`src/rtl/alu_share_arbiter_pkg.sv`:
```
// Shared definitions for the ALU sharing arbiter: requester count and the
// ALU control codes understood by the downstream ALU.
package alu_share_arbiter_pkg;

    localparam int unsigned NUM_REQ    = 2;
    localparam int unsigned ALU_CTRL_W = 6;

    localparam logic [ALU_CTRL_W-1:0] ALU_ADD  = 6'b000000;
    localparam logic [ALU_CTRL_W-1:0] ALU_SLT  = 6'b000010;
    localparam logic [ALU_CTRL_W-1:0] ALU_SLTU = 6'b000011;
    localparam logic [ALU_CTRL_W-1:0] ALU_XOR  = 6'b000100;
    localparam logic [ALU_CTRL_W-1:0] ALU_AND  = 6'b000111;
    localparam logic [ALU_CTRL_W-1:0] ALU_SUB  = 6'b001000;
    localparam logic [ALU_CTRL_W-1:0] ALU_BEQ  = 6'b010000;
    localparam logic [ALU_CTRL_W-1:0] ALU_BNE  = 6'b010001;
    localparam logic [ALU_CTRL_W-1:0] ALU_BLT  = 6'b010100;
    localparam logic [ALU_CTRL_W-1:0] ALU_JAL  = 6'b011111;

endpackage

```
`src/rtl/alu_share_arbiter_rr_arbiter2.sv`:
```
// Two-way round-robin arbiter (purely combinational).
//   eligible   : per-requester request qualified by downstream space
//   last_grant : index of the requester granted most recently
//   grant      : one-hot grant, zero when nobody is eligible
module rr_arbiter2
    import alu_share_arbiter_pkg::*;
(
    input  logic [NUM_REQ-1:0] eligible,
    input  logic               last_grant,
    output logic [NUM_REQ-1:0] grant
);

    // On a tie the requester that was not served last wins.
    always_comb begin
        grant = '0;
        unique case (eligible)
            2'b01:   grant = 2'b01;
            2'b10:   grant = 2'b10;
            2'b11:   grant = last_grant ? 2'b01 : 2'b10;
            default: grant = '0;
        endcase
    end

endmodule

```
`src/rtl/alu_share_arbiter.sv`:
```
// Shares one combinational ALU between the execute stage (port 0) and the
// address/branch-target helper (port 1). One operation is granted per cycle,
// the ALU output is captured into the requester's response register and is
// presented one cycle later on a valid/ready response channel.
//   clock, reset              : rising-edge clock, async active-high reset
//   req_*                     : per-requester operation channel (valid/ready)
//   rsp_*                     : per-requester response channel (valid/ready)
//   alu_ctrl .. alu_operand_b : drive to the shared ALU (zero when idle)
//   alu_result, alu_branch    : returned from the shared ALU
module alu_share_arbiter
    import alu_share_arbiter_pkg::*;
#(
    parameter int unsigned DATA_WIDTH = 32,
    parameter int unsigned CTRL_WIDTH = 6,
    parameter int unsigned RR_INIT    = 0
) (
    input  logic                          clock,
    input  logic                          reset,
    input  logic [NUM_REQ-1:0]            req_valid,
    output logic [NUM_REQ-1:0]            req_ready,
    input  logic [NUM_REQ*CTRL_WIDTH-1:0] req_ctrl,
    input  logic [NUM_REQ-1:0]            req_branch_op,
    input  logic [NUM_REQ*DATA_WIDTH-1:0] req_op_a,
    input  logic [NUM_REQ*DATA_WIDTH-1:0] req_op_b,
    output logic [NUM_REQ-1:0]            rsp_valid,
    input  logic [NUM_REQ-1:0]            rsp_ready,
    output logic [NUM_REQ*DATA_WIDTH-1:0] rsp_result,
    output logic [NUM_REQ-1:0]            rsp_branch,
    output logic [CTRL_WIDTH-1:0]         alu_ctrl,
    output logic                          alu_branch_op,
    output logic [DATA_WIDTH-1:0]         alu_operand_a,
    output logic [DATA_WIDTH-1:0]         alu_operand_b,
    input  logic [DATA_WIDTH-1:0]         alu_result,
    input  logic                          alu_branch
);

    logic [NUM_REQ-1:0] eligible;
    logic [NUM_REQ-1:0] grant;
    logic               last_grant;

    // A slot being drained this cycle counts as free; nothing is granted in reset.
    always_comb begin
        eligible = '0;
        for (int i = 0; i < int'(NUM_REQ); i++) begin
            eligible[i] = req_valid[i] && (!rsp_valid[i] || rsp_ready[i]) && !reset;
        end
    end

    rr_arbiter2 u_rr_arbiter2 (
        .eligible   (eligible),
        .last_grant (last_grant),
        .grant      (grant)
    );

    assign req_ready = grant;

    // Steer the granted requester's fields to the ALU; drive zeros when idle.
    always_comb begin
        alu_ctrl      = '0;
        alu_branch_op = 1'b0;
        alu_operand_a = '0;
        alu_operand_b = '0;
        if (grant[1]) begin
            alu_ctrl      = req_ctrl[2*CTRL_WIDTH-1:CTRL_WIDTH];
            alu_branch_op = req_branch_op[1];
            alu_operand_a = req_op_a[2*DATA_WIDTH-1:DATA_WIDTH];
            alu_operand_b = req_op_b[2*DATA_WIDTH-1:DATA_WIDTH];
        end else if (grant[0]) begin
            alu_ctrl      = req_ctrl[CTRL_WIDTH-1:0];
            alu_branch_op = req_branch_op[0];
            alu_operand_a = req_op_a[DATA_WIDTH-1:0];
            alu_operand_b = req_op_b[DATA_WIDTH-1:0];
        end
    end

    // Per-requester response registers plus round-robin history.
    always_ff @(posedge clock or posedge reset) begin
        if (reset) begin
            rsp_valid  <= '0;
            rsp_result <= '0;
            rsp_branch <= '0;
            last_grant <= 1'(RR_INIT);
        end else begin
            for (int i = 0; i < int'(NUM_REQ); i++) begin
                if (grant[i]) begin
                    rsp_result[i*DATA_WIDTH +: DATA_WIDTH] <= alu_result;
                    rsp_branch[i]                          <= alu_branch;
                    rsp_valid[i]                           <= 1'b1;
                end else if (rsp_ready[i]) begin
                    rsp_valid[i] <= 1'b0;
                end
            end
            if (grant != '0) begin
                last_grant <= grant[1];
            end
        end
    end

endmodule
```
`config.mk`:
```
export PLATFORM = asap7
export DESIGN_NAME = alu_share_arbiter
export DESIGN_NICKNAME = d
export VERILOG_FILES = /design/src/rtl/alu_share_arbiter_pkg.sv /design/src/rtl/alu_share_arbiter_rr_arbiter2.sv /design/src/rtl/alu_share_arbiter.sv
export SDC_FILE = /design/constraint.sdc
export NUM_CORES = 1
export LEC_CHECK = 0
export ABC_AREA = 1
export BUFFER_PORTS_ARGS = -buffer_cell BUFx4_ASAP7_75t_R
export CORE_ASPECT_RATIO = 1.4
export CORE_UTILIZATION = 30
export CORNER = TC
export CTS_CLUSTER_SIZE = 16
export DETAILED_ROUTE_END_ITERATION = 8
export GPL_ROUTABILITY_DRIVEN = 0
export PLACE_DENSITY = 0.65
export SYNTH_ARGS = -nofsm -noshare
export SYNTH_HDL_FRONTEND = slang
export SYNTH_HIERARCHICAL = 1
export SYNTH_MINIMUM_KEEP_SIZE = 0
export SYNTH_SLANG_ARGS = --single-unit
```
`constraint.sdc`:
```
# times in ps, capacitances in fF
create_clock -name clock -period 631 [get_ports clock]
set_input_delay 94.65 -clock clock [delete_from_list [all_inputs] [get_ports clock]]
set_output_delay 94.65 -clock clock [all_outputs]
set_load 2 [all_outputs]
```
**Word level (Yosys, flattened, before mapping)**

Index checks and enable logic that the tools add are counted.

- Bits in registers: 69
- Bits in latches: 0
- Memory bits (writable): 0
- ROM bits: 0
- Input bits: 181
- Output and inout bits: 141
- Logic and storage cells: 36
- Memories: 0

- $add $sub $neg: 0
- $mul: 0
- Divide/modulo/power cells: 0
- $lt $le $gt $ge: 0
- Equal/unequal tests: 3
- Shift operators: 0
- Mux-type cells: 14
- Bitwise operators: 0
- Reduce and logical (&&, ||, !) cells: 12

Operator list:

| kind | number |
|---|---|
| two-way mux 32 bit | 4 |
| two-way mux 6 bit | 2 |
| two-way mux 1 bit | 6 |
| case mux 2 bit (3 select lines) | 1 |
| nonzero test 2 bit | 3 |
| == test 2 bit (second input constant) | 2 |
| logical AND 1 bit | 4 |
| zero test 1 bit | 3 |
| == test 2 x 1 -> 1 bit (second input constant) | 1 |
| logical OR 1 bit | 2 |
| two-way mux 2 bit | 1 |

**Longest topological paths before layout**

Gate-level depths: netlist of run 1.

- Depth in word-level cells: 8
- Mapped depth: 10
- Mapped depth without buffers: 7

**By module**

The synthesis of run 1 kept the hierarchy.

By module, submodules not included:

| module | times used | cells an instance | area each (µm²) |
|---|---|---|---|
| alu_share_arbiter | 1 | 536 | 71.442 |
| rr_arbiter2 | 1 | 5 | 0.408 |

**Least setup slack after synthesis of run 1**

Ideal clock, no wire load.

- Kind: input to output
- Start point: input reset
- End point: output alu_operand_a[0]
- Data arrival time: 497.8 ps
- Required time: 536.4 ps
- Setup slack: 38.5 ps
- Cell stages on the path: 10
- Buffers on the path: 3
- Cell sequence: INVx1 -> NAND2x1 -> NOR2x1 -> INVx2 -> AOI21x1 -> BUFx3 -> BUFx12f -> BUFx6f -> NAND2x1 -> OAI21x1

- Word-level cells in the longest chain between the ends: 6
- Elaborated cells on any way between the ends: 9
- Classes of those cells: eq/ne (3); mux (3); reduce/logical (3)

RTL lines:

| element | RTL line | RTL |
|---|---|---|
| start: declaration | alu_share_arbiter.sv:18 | `input logic reset,` |
| zero test 1 bit (no line) * | -- |  |
| logical AND 1 bit * | alu_share_arbiter.sv:45 | `eligible[i] = req_valid[i] && (!rsp_valid[i] \|\| rsp_ready[i]) && !reset;` |
| named net eligible[0] | alu_share_arbiter.sv:37 | `logic [NUM_REQ-1:0] eligible;` |
| == test 2 bit / == test 2 x 1 -> 1 bit (equally long branches) | alu_share_arbiter_rr_arbiter2.sv:16 | `unique case (eligible)` |
| case mux 2 bit (3 select lines) * | alu_share_arbiter_rr_arbiter2.sv:16 |  |
| named net req_ready[0] | alu_share_arbiter.sv:20 | `output logic [NUM_REQ-1:0] req_ready,` |
| two-way mux 32 bit * | alu_share_arbiter.sv:68 | `end else if (grant[0]) begin` |
| two-way mux 32 bit * | alu_share_arbiter.sv:63 | `if (grant[1]) begin` |
| end: declaration | alu_share_arbiter.sv:31 | `output logic [DATA_WIDTH-1:0] alu_operand_a,` |

The timed path passes the listed nets; every way through them passes the cells marked *.

**Worst setup path in the final report of run 1**

- Start point: register rsp_valid[0]
- End point: output alu_ctrl[2]

- Word-level cells in the longest chain between the ends: 8
- Elaborated cells on any way between the ends: 10
- Classes of those cells: eq/ne (3); mux (3); reduce/logical (4)

RTL lines:

| element | RTL line | RTL |
|---|---|---|
| start: declaration | alu_share_arbiter.sv:25 | `output logic [NUM_REQ-1:0] rsp_valid,` |
| start signal: assignment | alu_share_arbiter.sv:79 | `rsp_valid <= '0;` |
| start signal: indexed assignment | alu_share_arbiter.sv:88 | `rsp_valid[i] <= 1'b1;` |
| start signal: indexed assignment | alu_share_arbiter.sv:90 | `rsp_valid[i] <= 1'b0;` |
| zero test 1 bit * | alu_share_arbiter.sv:45 |  |
| logical OR 1 bit * | alu_share_arbiter.sv:45 |  |
| logical AND 1 bit * (2 in series) | alu_share_arbiter.sv:45 |  |
| named net eligible[0] | alu_share_arbiter.sv:37 |  |
| == test 2 bit / == test 2 x 1 -> 1 bit (equally long branches) | alu_share_arbiter_rr_arbiter2.sv:16 |  |
| case mux 2 bit (3 select lines) * | alu_share_arbiter_rr_arbiter2.sv:16 |  |
| two-way mux 6 bit | alu_share_arbiter.sv:68 |  |
| two-way mux 6 bit * | alu_share_arbiter.sv:63 |  |
| end: declaration | alu_share_arbiter.sv:29 | `output logic [CTRL_WIDTH-1:0] alu_ctrl,` |

Marked as above.

==> flow_summary.json, run 1 <==
{
  "grt_pass1_wl_um": 2910,
  "reg2reg_from": "rsp_valid[0]",
  "worstPathArrival_ps": 465,
  "maxCapViolations": 0,
  "finalHoldViolCount": 0,
  "cp_max_fo": 136,
  "post_drt_via_cell_ratio": 5.62,
  "cts_setup_buffers": 0,
  "initial_utilization_pct": 30.5,
  "crit_slowest_cell": "DFFASRHQNx1",
  "r2r-end": "rsp_result[53]",
  "cts_buffers": 9,
  "drive_gt1_share_pct": 37.9,
  "r2r_setup_slack_ps": 286,
  "cts_htree_levels": 3,
  "startpoint_type": "flip-flop",
  "postCtsHoldBufs": 0,
  "hp-start": "rsp_ready[0]",
  "grt_max_degree": 137,
  "die_w_um": 15.1,
  "fin_skew_ps": 3.62,
  "yosys.cell_types.count": 14,
  "via_count": 5872,
  "area_growth_pct": 48.5,
  "postRouteAntennaNets": 0,
  "drv_slew": 49,
  "die_y_um": 20.3,
  "grtUsageTotal_pct": 7.49,
  "netlist_area_um2": 71.9,
  "drc": 0,
  "coreArea_um2": 235,
  "reg2reg_depth": 7,
  "cp_cell_sequence": "NOR2x1, NOR2x1, AOI21x1, BUFx10, NAND2x1, OAI21x1, BUFx4",
  "insertion_delay_ps": 62,
  "maxSlewHeadroom_pct": -13.1,
  "powerDensity_nw_per_um2": 4200,
  "grt_pass1_vias": 5908,
  "hold_path_class": "in2reg",
  "period_minus_slack_ps": 560,
  "setup_slack_ps": 71.4,
  "ys_seq_area_share_pct": 36.4,
  "cts_num_sinks": 69,
  "postSynthAreaPerCell_um2": 0.133,
  "ios": 322,
  "antenna_cells": 0,
  "synth_area_leaders": "DFFASRHQNx1 36%, NAND2x1 26%, OAI21x1 22%",
  "cts-resized-gates": 0,
  "clk_pin_slew_ps": 21,
  "root_buffer": "BUFx4",
  "first_pass_iters": 4,
  "final_common_cell": "BUFx4",
  "setup_tns_ps": 0,
  "finalCritPeriodShare_pct": 88.7,
  "outcome": "complete, but fails checks",
  "whs_path_depth": 2,
  "cp_common_cell": "NOR2x1",
  "crit_required_ps": 536,
  "cp_slowest_stage_delay_ps": 71,
  "yosys_warnings": 33,
  "violations": "slew limit",
  "hold_slack_ps": 46.9,
  "cp-end-kind": "output pin",
  "syn_inst": 541,
  "tritoncts": "built",
  "avgRoutedWirePerCell_um": 1.80,
  "layout_common_cells": "330 x BUFx4, 210 x NAND2x1, 138 x OAI21x1, 71 x INVx1",
  "ys_ff_latch": 69,
  "drt-initial-drc-count": 83,
  "die-area_um2": 306,
  "nNetsFinal": 1088,
  "clock_path_buffers": 2,
  "leakage_nw": 89.8,
  "crit_family": "simple AND/OR/NAND/NOR gates",
  "rows": 67,
  "tightest_slew_ps": 362,
  "dp_slack_ps": 163,
  "synthDominantCellAreaShare_pct": 36.4,
  "hpwlAfterDp_um": 1560,
  "grt_setup_unrepaired": "no",
  "crit_buf_inv": 2,
  "port_buffers": 321,
  "synth_top_area_cell": "DFFASRHQNx1",
  "max-vdd-ir-drop_v": 0.00117,
  "path_class": "reg2out",
  "setup_viol": 0,
  "fmax_mhz": 1790,
  "totalWireLength_um": 1880,
  "worstHoldEndpoint": "rsp_valid[0]",
  "grt-ovfl-total": 0
}
[per-stage QoR]
step,total power (W),utilization [%],instance area [µm²],cells
after floorplan,0.000274,-,74.8,609
after global placement,0.000369,44.7,105,1030
after detailed placement,0.000370,44.7,105,1030
after CTS,0.000454,45.3,107,1044
after global routing,0.000467,45.3,107,1044
final,0.000448,45.3,107,1044
[worst register-to-register path, stage by stage (launching register included)]
cell and delay [ps]:
DFFASRHQNx1 73, NOR2x1 19, NOR2x1 19, AOI21x1 20, BUFx10 43, BUFx3 96
NAND2x1 41, OAI21x1 13
[where the power goes]
group / internal (W) / total [W] / switching, W / leakage, nW
Sequential: 0.000142 / 0.000160 / 0.0000186 / 11.8
Clock: 0.0000412 / 0.0000837 / 0.0000425 / 1.83
Combinational: 0.000109 / 0.000205 / 0.0000956 / 76.1
[layout make-up]
type | count | area [µm²]
Fill cell | 1234 | 129
Multi-Input combinational cell | 356 | 35.2
Timing Repair Buffer | 327 | 33.5
Sequential cell | 69 | 26.2
Tap cell | 134 | 3.91
Inverter | 75 | 3.34
Tie cell | 69 | 3.02
Clock buffer | 13 | 1.44
Clock inverter | 1 | 0.0729
[Yosys cell counts]
library cell	n
BUFx2	1
OAI21x1	138
BUFx12f	16
BUFx4f	6
BUFx6f	11
NAND2x1	210
TIEHIx1	1
AO21x1	2
DFFASRHQNx1	69
AOI21x1	2
INVx2	3
NOR2x1	4
INVx1	72
BUFx3	6
[sequential cells by signal, indices dropped and copies added, names as in the netlist]
register    count
last_grant      1
rsp_branch      2
rsp_result     64
rsp_valid       2
[cell families (layout without fill, tap and decap cells)]
group | count (synthesis) | in the layout | synth area share, %
buffers and inverters | 115 | 416 | 14.5
AO/OA/AOI/OAI | 142 | 142 | 23.0
AND/OR/NAND/NOR | 214 | 214 | 26.1
flip-flops | 69 | 69 | 36.4
other | 1 | 69 | 0.0609
[metal layers]
metal  global-route usage [%]  wire length [µm]
M5                       4.72               187
M2                       13.0               561
M3                       13.4               814
M7                          0                 0
M4                       6.20               319
M6                          0                 0
[worst max-delay path by stage]
stage | cells after the start | slack, ps | from | to
after floorplan | 10 | 39 | reset | alu_operand_a[0]
after global placement | 10 | 167 | reset | alu_operand_a[26]
after detailed placement | 10 | 163 | reset | alu_ctrl[2]
after CTS | 7 | 145 | rsp_valid[0] | alu_ctrl[2]
after global routing | 7 | 91 | rsp_valid[0] | alu_ctrl[2]
final | 7 | 71 | rsp_valid[0] | alu_ctrl[2]
Note: power is estimated with default switching activity, not from simulation.
==> run 2: changes to the inputs <==
- BUFFER_PORTS_ARGS: -buffer_cell BUFx4_ASAP7_75t_R -> unset
- DONT_BUFFER_PORTS: unset -> 1
- PLACE_DENSITY: 0.65 -> 0.53
==> run 2 against run 1 <==
The flow now finishes without violations. Total power is 19% lower. Maximum frequency up 13%. Clock power is 13% higher. Sequential power hardly changed. Critical endpoint is now alu_ctrl[0]. Largest cell class unchanged. Largest power group is now sequential cells.
==> flow_summary.json, run 2 (same netlist as run 1, synthesis figures left out) <==
{
  "outcome": "finished clean",
  "cts_num_sinks": 69,
  "drt-initial-drc-count": 84,
  "postCtsHoldBufs": 0,
  "hold_slack_ps": 11.8,
  "postRouteAntennaNets": 0,
  "nNetsFinal": 768,
  "die-area_um2": 306,
  "setup_tns_ps": 0,
  "startpoint_type": "flip-flop",
  "avgRoutedWirePerCell_um": 2.24,
  "die_w_um": 15.1,
  "via_count": 4610,
  "grt_setup_unrepaired": "no",
  "cp_common_cell": "NOR2x1",
  "totalWireLength_um": 1630,
  "reg_top3": "rsp_result: 64 flops, rsp_branch: 2 flops, rsp_valid: 2 flops",
  "r2r_setup_slack_ps": 290,
  "maxSlewHeadroom_pct": 16.3,
  "cts_htree_levels": 3,
  "grtUsageTotal_pct": 6.33,
  "post_drt_via_cell_ratio": 6.35,
  "drc": 0,
  "drv_slew": 0,
  "p_seq_share_pct": 44.1,
  "max-vdd-ir-drop_v": 0.000985,
  "dr_wl_m4_um": 261,
  "hpwlAfterDp_um": 1350,
  "grt_pass1_wl_um": 2440,
  "ios": 322,
  "place_area_um2": 72.6,
  "fin_skew_ps": 4.20,
  "cp_slowest_stage_delay_ps": 72,
  "coreArea_um2": 235,
  "first_pass_iters": 3,
  "worstPathArrival_ps": 399,
  "fmax_mhz": 2030,
  "regMostFlops": "rsp_result",
  "clock_path_buffers": 2,
  "rows": 67,
  "r2r-end": "rsp_result[33]",
  "leakage_nw": 48.2,
  "design_area_um2": 74.4,
  "cp_max_fo": 89,
  "reg2reg_from": "rsp_valid[0]",
  "wl_m2_um": 483,
  "largest_reg_flops": 64,
  "clkPwrFrac_pct": 26.0,
  "crit_slowest_cell": "DFFASRHQNx1",
  "tritoncts": "built",
  "cts-resized-gates": 0,
  "cp_cell_sequence": "NOR2x1, NOR2x1, AOI21x1, BUFx10, NAND2x1, OAI21x1",
  "grt_pass1_vias": 4587,
  "p_int_w": 0.000222,
  "period_minus_slack_ps": 493,
  "root_buffer": "BUFx4",
  "finalCritPeriodShare_pct": 78.2,
  "grt-ovfl-total": 0,
  "path_class": "reg2out",
  "p_comb_share_pct": 29.8,
  "wl_m3_um": 737,
  "reg2reg_depth": 6,
  "antenna_cells": 0,
  "cts_setup_buffers": 0,
  "crit_required_ps": 536,
  "setup_viol": 0,
  "hold_path_class": "in2async",
  "area_growth_pct": 3.49,
  "drive_gt1_share_pct": 4.56,
  "port_buffers": 0,
  "finalHoldViolCount": 0,
  "cp-end-kind": "output pin",
  "maxCapViolations": 0,
  "die_y_um": 20.3,
  "insertion_delay_ps": 63,
  "grt_max_degree": 90,
  "layout_common_cells": "210 x NAND2x1, 138 x OAI21x1, 71 x INVx1, 69 x DFFASRHQNx1, 69 x TIEHIx1",
  "cts_buffers": 9,
  "switchingPower_w": 0.000142,
  "clk_pin_slew_ps": 23,
  "tightest_slew_ps": 268,
  "initial_utilization_pct": 30.5,
  "final_common_cell": "NAND2x1",
  "powerDensity_nw_per_um2": 4890,
  "switching_share_pct": 39.1
}
==> run 2: metal layers <==
metal | GRT usage, % | part of all wire [%] | vias up
M1 | - | - | 1675
M7 | 0 | 0 | -
M5 | 3.92 | 9.0 | 0
M4 | 4.74 | 16 | 143
M6 | 0 | 0 | 0
M3 | 12.1 | 45 | 424
M2 | 10.6 | 30 | 2368
==> run 2: worst max-delay path, delay by kind of cell (launching register included) <==
family                 cells  cell delay [ps]
AND/OR/NAND/NOR            3               99
flip-flops                 1               72
AO/OA/AOI/OAI              2               47
buffers and inverters      1               40
==> run 2: how the worst max path moves through the flow <==
stage / start / to / depth (start not counted)
final: rsp_valid[0] / alu_ctrl[0] / 6
after global placement: reset / alu_ctrl[0] / 8
after global routing: rsp_valid[0] / alu_ctrl[0] / 6
after CTS: rsp_valid[0] / alu_operand_b[3] / 7
after detailed placement: reset / alu_operand_a[30] / 8
after floorplan: reset / alu_operand_a[0] / 10
==> run 2: power by group through the flow <==
stage | combinational [W] | clock [W] | sequential [W]
after floorplan | 0.000113 | 0 | 0.000161
after global placement | 0.000109 | 0 | 0.000164
after detailed placement | 0.000110 | 0 | 0.000164
after CTS | 0.000110 | 0.0000976 | 0.000161
after global routing | 0.000115 | 0.000102 | 0.000163
final | 0.000109 | 0.0000947 | 0.000161
==> run 2: through the flow <==
step           setup slack, ps  utilization, %  std cells  power [W]
2_1_floorplan             38.5               -        609   0.000274
3_3_place_gp               223            30.8        710   0.000272
3_5_place_dp               218            30.8        710   0.000274
4_1_cts                    185            31.6        726   0.000369
5_1_grt                    152            31.6        726   0.000379
6_report                   138            31.6        726   0.000364
==> run 2: final cells by class <==
cell class | instances | area, µm²
multi-input combinational | 356 | 35.2
clock inverter | 2 | 0.160
tap | 134 | 3.91
fill | 1066 | 161
tie | 69 | 3.02
clock buffer | 14 | 1.65
sequential | 69 | 26.2
inverter | 75 | 3.34
timing repair buffer | 7 | 0.904
==> run 3: changes to the inputs <==
- PLACE_DENSITY: 0.53 -> 0.55
- clock period: 631 -> 450 ps (I/O delays scaled with it)
==> run 3 against run 2 <==
Worst hold slack lost 6.1 ps. Die area unchanged. Sequential share of layout area decreased by 1.6 points. Clock-buffer cell count fell by 2. Utilization grew 1.5 points. Clock skew is 0.56 ps higher. Critical path type unchanged. Routed wire length grew 4.7%. Flip-flop and latch count did not move.
==> flow_summary.json, run 3 (same netlist as run 1, synthesis figures left out) <==
{
  "clkPwrFrac_pct": 25.6,
  "tritoncts": "built",
  "antenna_cells": 0,
  "worstPathArrival_ps": 367,
  "drv_slew": 0,
  "clk_pin_slew_ps": 24,
  "outcome": "finished clean",
  "period_minus_slack_ps": 434,
  "regMostFlops": "rsp_result",
  "cp-end-kind": "output pin",
  "grt_max_degree": 75,
  "hold_slack_ps": 5.67,
  "wl_m3_um": 753,
  "insertion_delay_ps": 65,
  "coreArea_um2": 235,
  "setup_viol": 0,
  "via_count": 4925,
  "initial_utilization_pct": 30.5,
  "totalWireLength_um": 1710,
  "cts_htree_levels": 3,
  "post_drt_via_cell_ratio": 6.40,
  "area_growth_pct": 8.38,
  "drive_gt1_share_pct": 11.0,
  "cts_buffers": 9,
  "ios": 322,
  "dp_slack_ps": 96.9,
  "avgRoutedWirePerCell_um": 2.22,
  "path_class": "reg2out",
  "nNetsFinal": 811,
  "powerDensity_nw_per_um2": 6690,
  "max-vdd-ir-drop_v": 0.00123,
  "port_buffers": 0,
  "fillCellCount": 1123,
  "grt_pass1_vias": 4871,
  "largest_reg_flops": 64,
  "wl_m2_um": 526,
  "maxCapViolations": 0,
  "grt-ovfl-total": 0,
  "postRouteAntennaNets": 0,
  "hpwlAfterDp_um": 1400,
  "die_y_um": 20.3,
  "final_common_cell": "NAND2x1",
  "setup_slack_ps": 15.5,
  "cts_num_sinks": 69,
  "rows": 67,
  "maxSlewHeadroom_pct": 38.9,
  "startpoint_type": "flip-flop",
  "finalCritPeriodShare_pct": 96.6,
  "p_seq_share_pct": 43.3,
  "fmax_mhz": 2300,
  "p_int_w": 0.000311,
  "finalHoldViolCount": 0,
  "crit_required_ps": 383,
  "tightest_slew_ps": 195,
  "hold_path_class": "in2reg",
  "grt_setup_unrepaired": "no",
  "first_pass_iters": 2,
  "place_area_um2": 73.3,
  "root_buffer": "BUFx4",
  "switchingPower_w": 0.000210,
  "die_w_um": 15.1,
  "dr_wl_m4_um": 281,
  "reg_top3": "rsp_result: 64 flops, rsp_branch: 2 flops, rsp_valid: 2 flops",
  "grt_pass1_wl_um": 2540,
  "leakage_nw": 52.2,
  "grtUsageTotal_pct": 6.58,
  "fin_skew_ps": 4.77,
  "design_area_um2": 77.9,
  "die-area_um2": 306,
  "cts-resized-gates": 0,
  "layout_common_cells": "210 x NAND2x1, 138 x OAI21x1, 71 x INVx1, 69 x DFFASRHQNx1, 69 x TIEHIx1",
  "p_comb_share_pct": 31.0,
  "cp_max_fo": 74,
  "clock_path_buffers": 2,
  "drc": 0,
  "drt-initial-drc-count": 94,
  "switching_share_pct": 40.2,
  "setup_tns_ps": 0
}
run 3: changes by cell type in the layout (fill, tap and decap cells not counted), sizes merged:
cell	previous run	this run
BUF	21	62
INV	77	79
run 3: cell type report:
class | instances | area [µm²] | area share (%)
multi-input combinational | 356 | 35.2 | 45.2
tap | 134 | 3.91 | 5.02
clock inverter | 4 | 0.350 | 0.449
sequential | 69 | 26.2 | 33.6
timing repair buffer | 50 | 4.40 | 5.65
clock buffer | 12 | 1.47 | 1.89
inverter | 75 | 3.34 | 4.29
tie | 69 | 3.02 | 3.88
run 3: final timing paths:
kind / from / to / slack, ps / cells past startpoint
setup / recovery: rsp_valid[0] / alu_operand_b[10] / 16 / 6
hold / removal: alu_result[21] / rsp_result[53] / 6 / 2
setup reg to reg: rsp_valid[0] / rsp_result[50] / 86 / 7
hold reg to reg: rsp_result[10] / rsp_result[10] / 56 / 1
max in group asynchronous: reset / rsp_result[35] / 292 / 4
min in group asynchronous: reset / rsp_valid[0] / 24 / 3
run 3: what timing repair did:
item,in CTS,in global routing
setup buffers,0,0
hold buffers,36,2
hold endpoints to repair,60,2
run 3: per-stage QoR:
step / util (%) / std cells / total power, W
floorplan: - / 609 / 0.000384
CTS: 33.0 / 767 / 0.000527
detailed placement: 31.1 / 715 / 0.000386
global placement: 31.1 / 715 / 0.000383
global route: 33.1 / 769 / 0.000543
finish: 33.1 / 769 / 0.000521
run 3: power groups by stage:
stage	clock network, W	logic [W]	registers [W]
after detailed placement	0	0.000155	0.000231
final	0.000134	0.000162	0.000226
after floorplan	0	0.000159	0.000226
after global placement	0	0.000153	0.000230
after global routing	0.000143	0.000171	0.000228
after CTS	0.000138	0.000163	0.000226
run 3: worst max-delay path, cell delays in order, from the launching register on:
cell	delay (ps)
DFFASRHQNx1	73
NOR2x1	21
NOR2x1	20
AOI21x1	27
BUFx24	42
NAND2x1	47
OAI21x1	24
run 3: per-layer routing:
metal | track usage, % | share of wire (%)
M5 | 4.00 | 8.5
M7 | 0 | 0
M2 | 11.8 | 31
M3 | 12.0 | 44
M6 | 0 | 0
M4 | 5.00 | 16
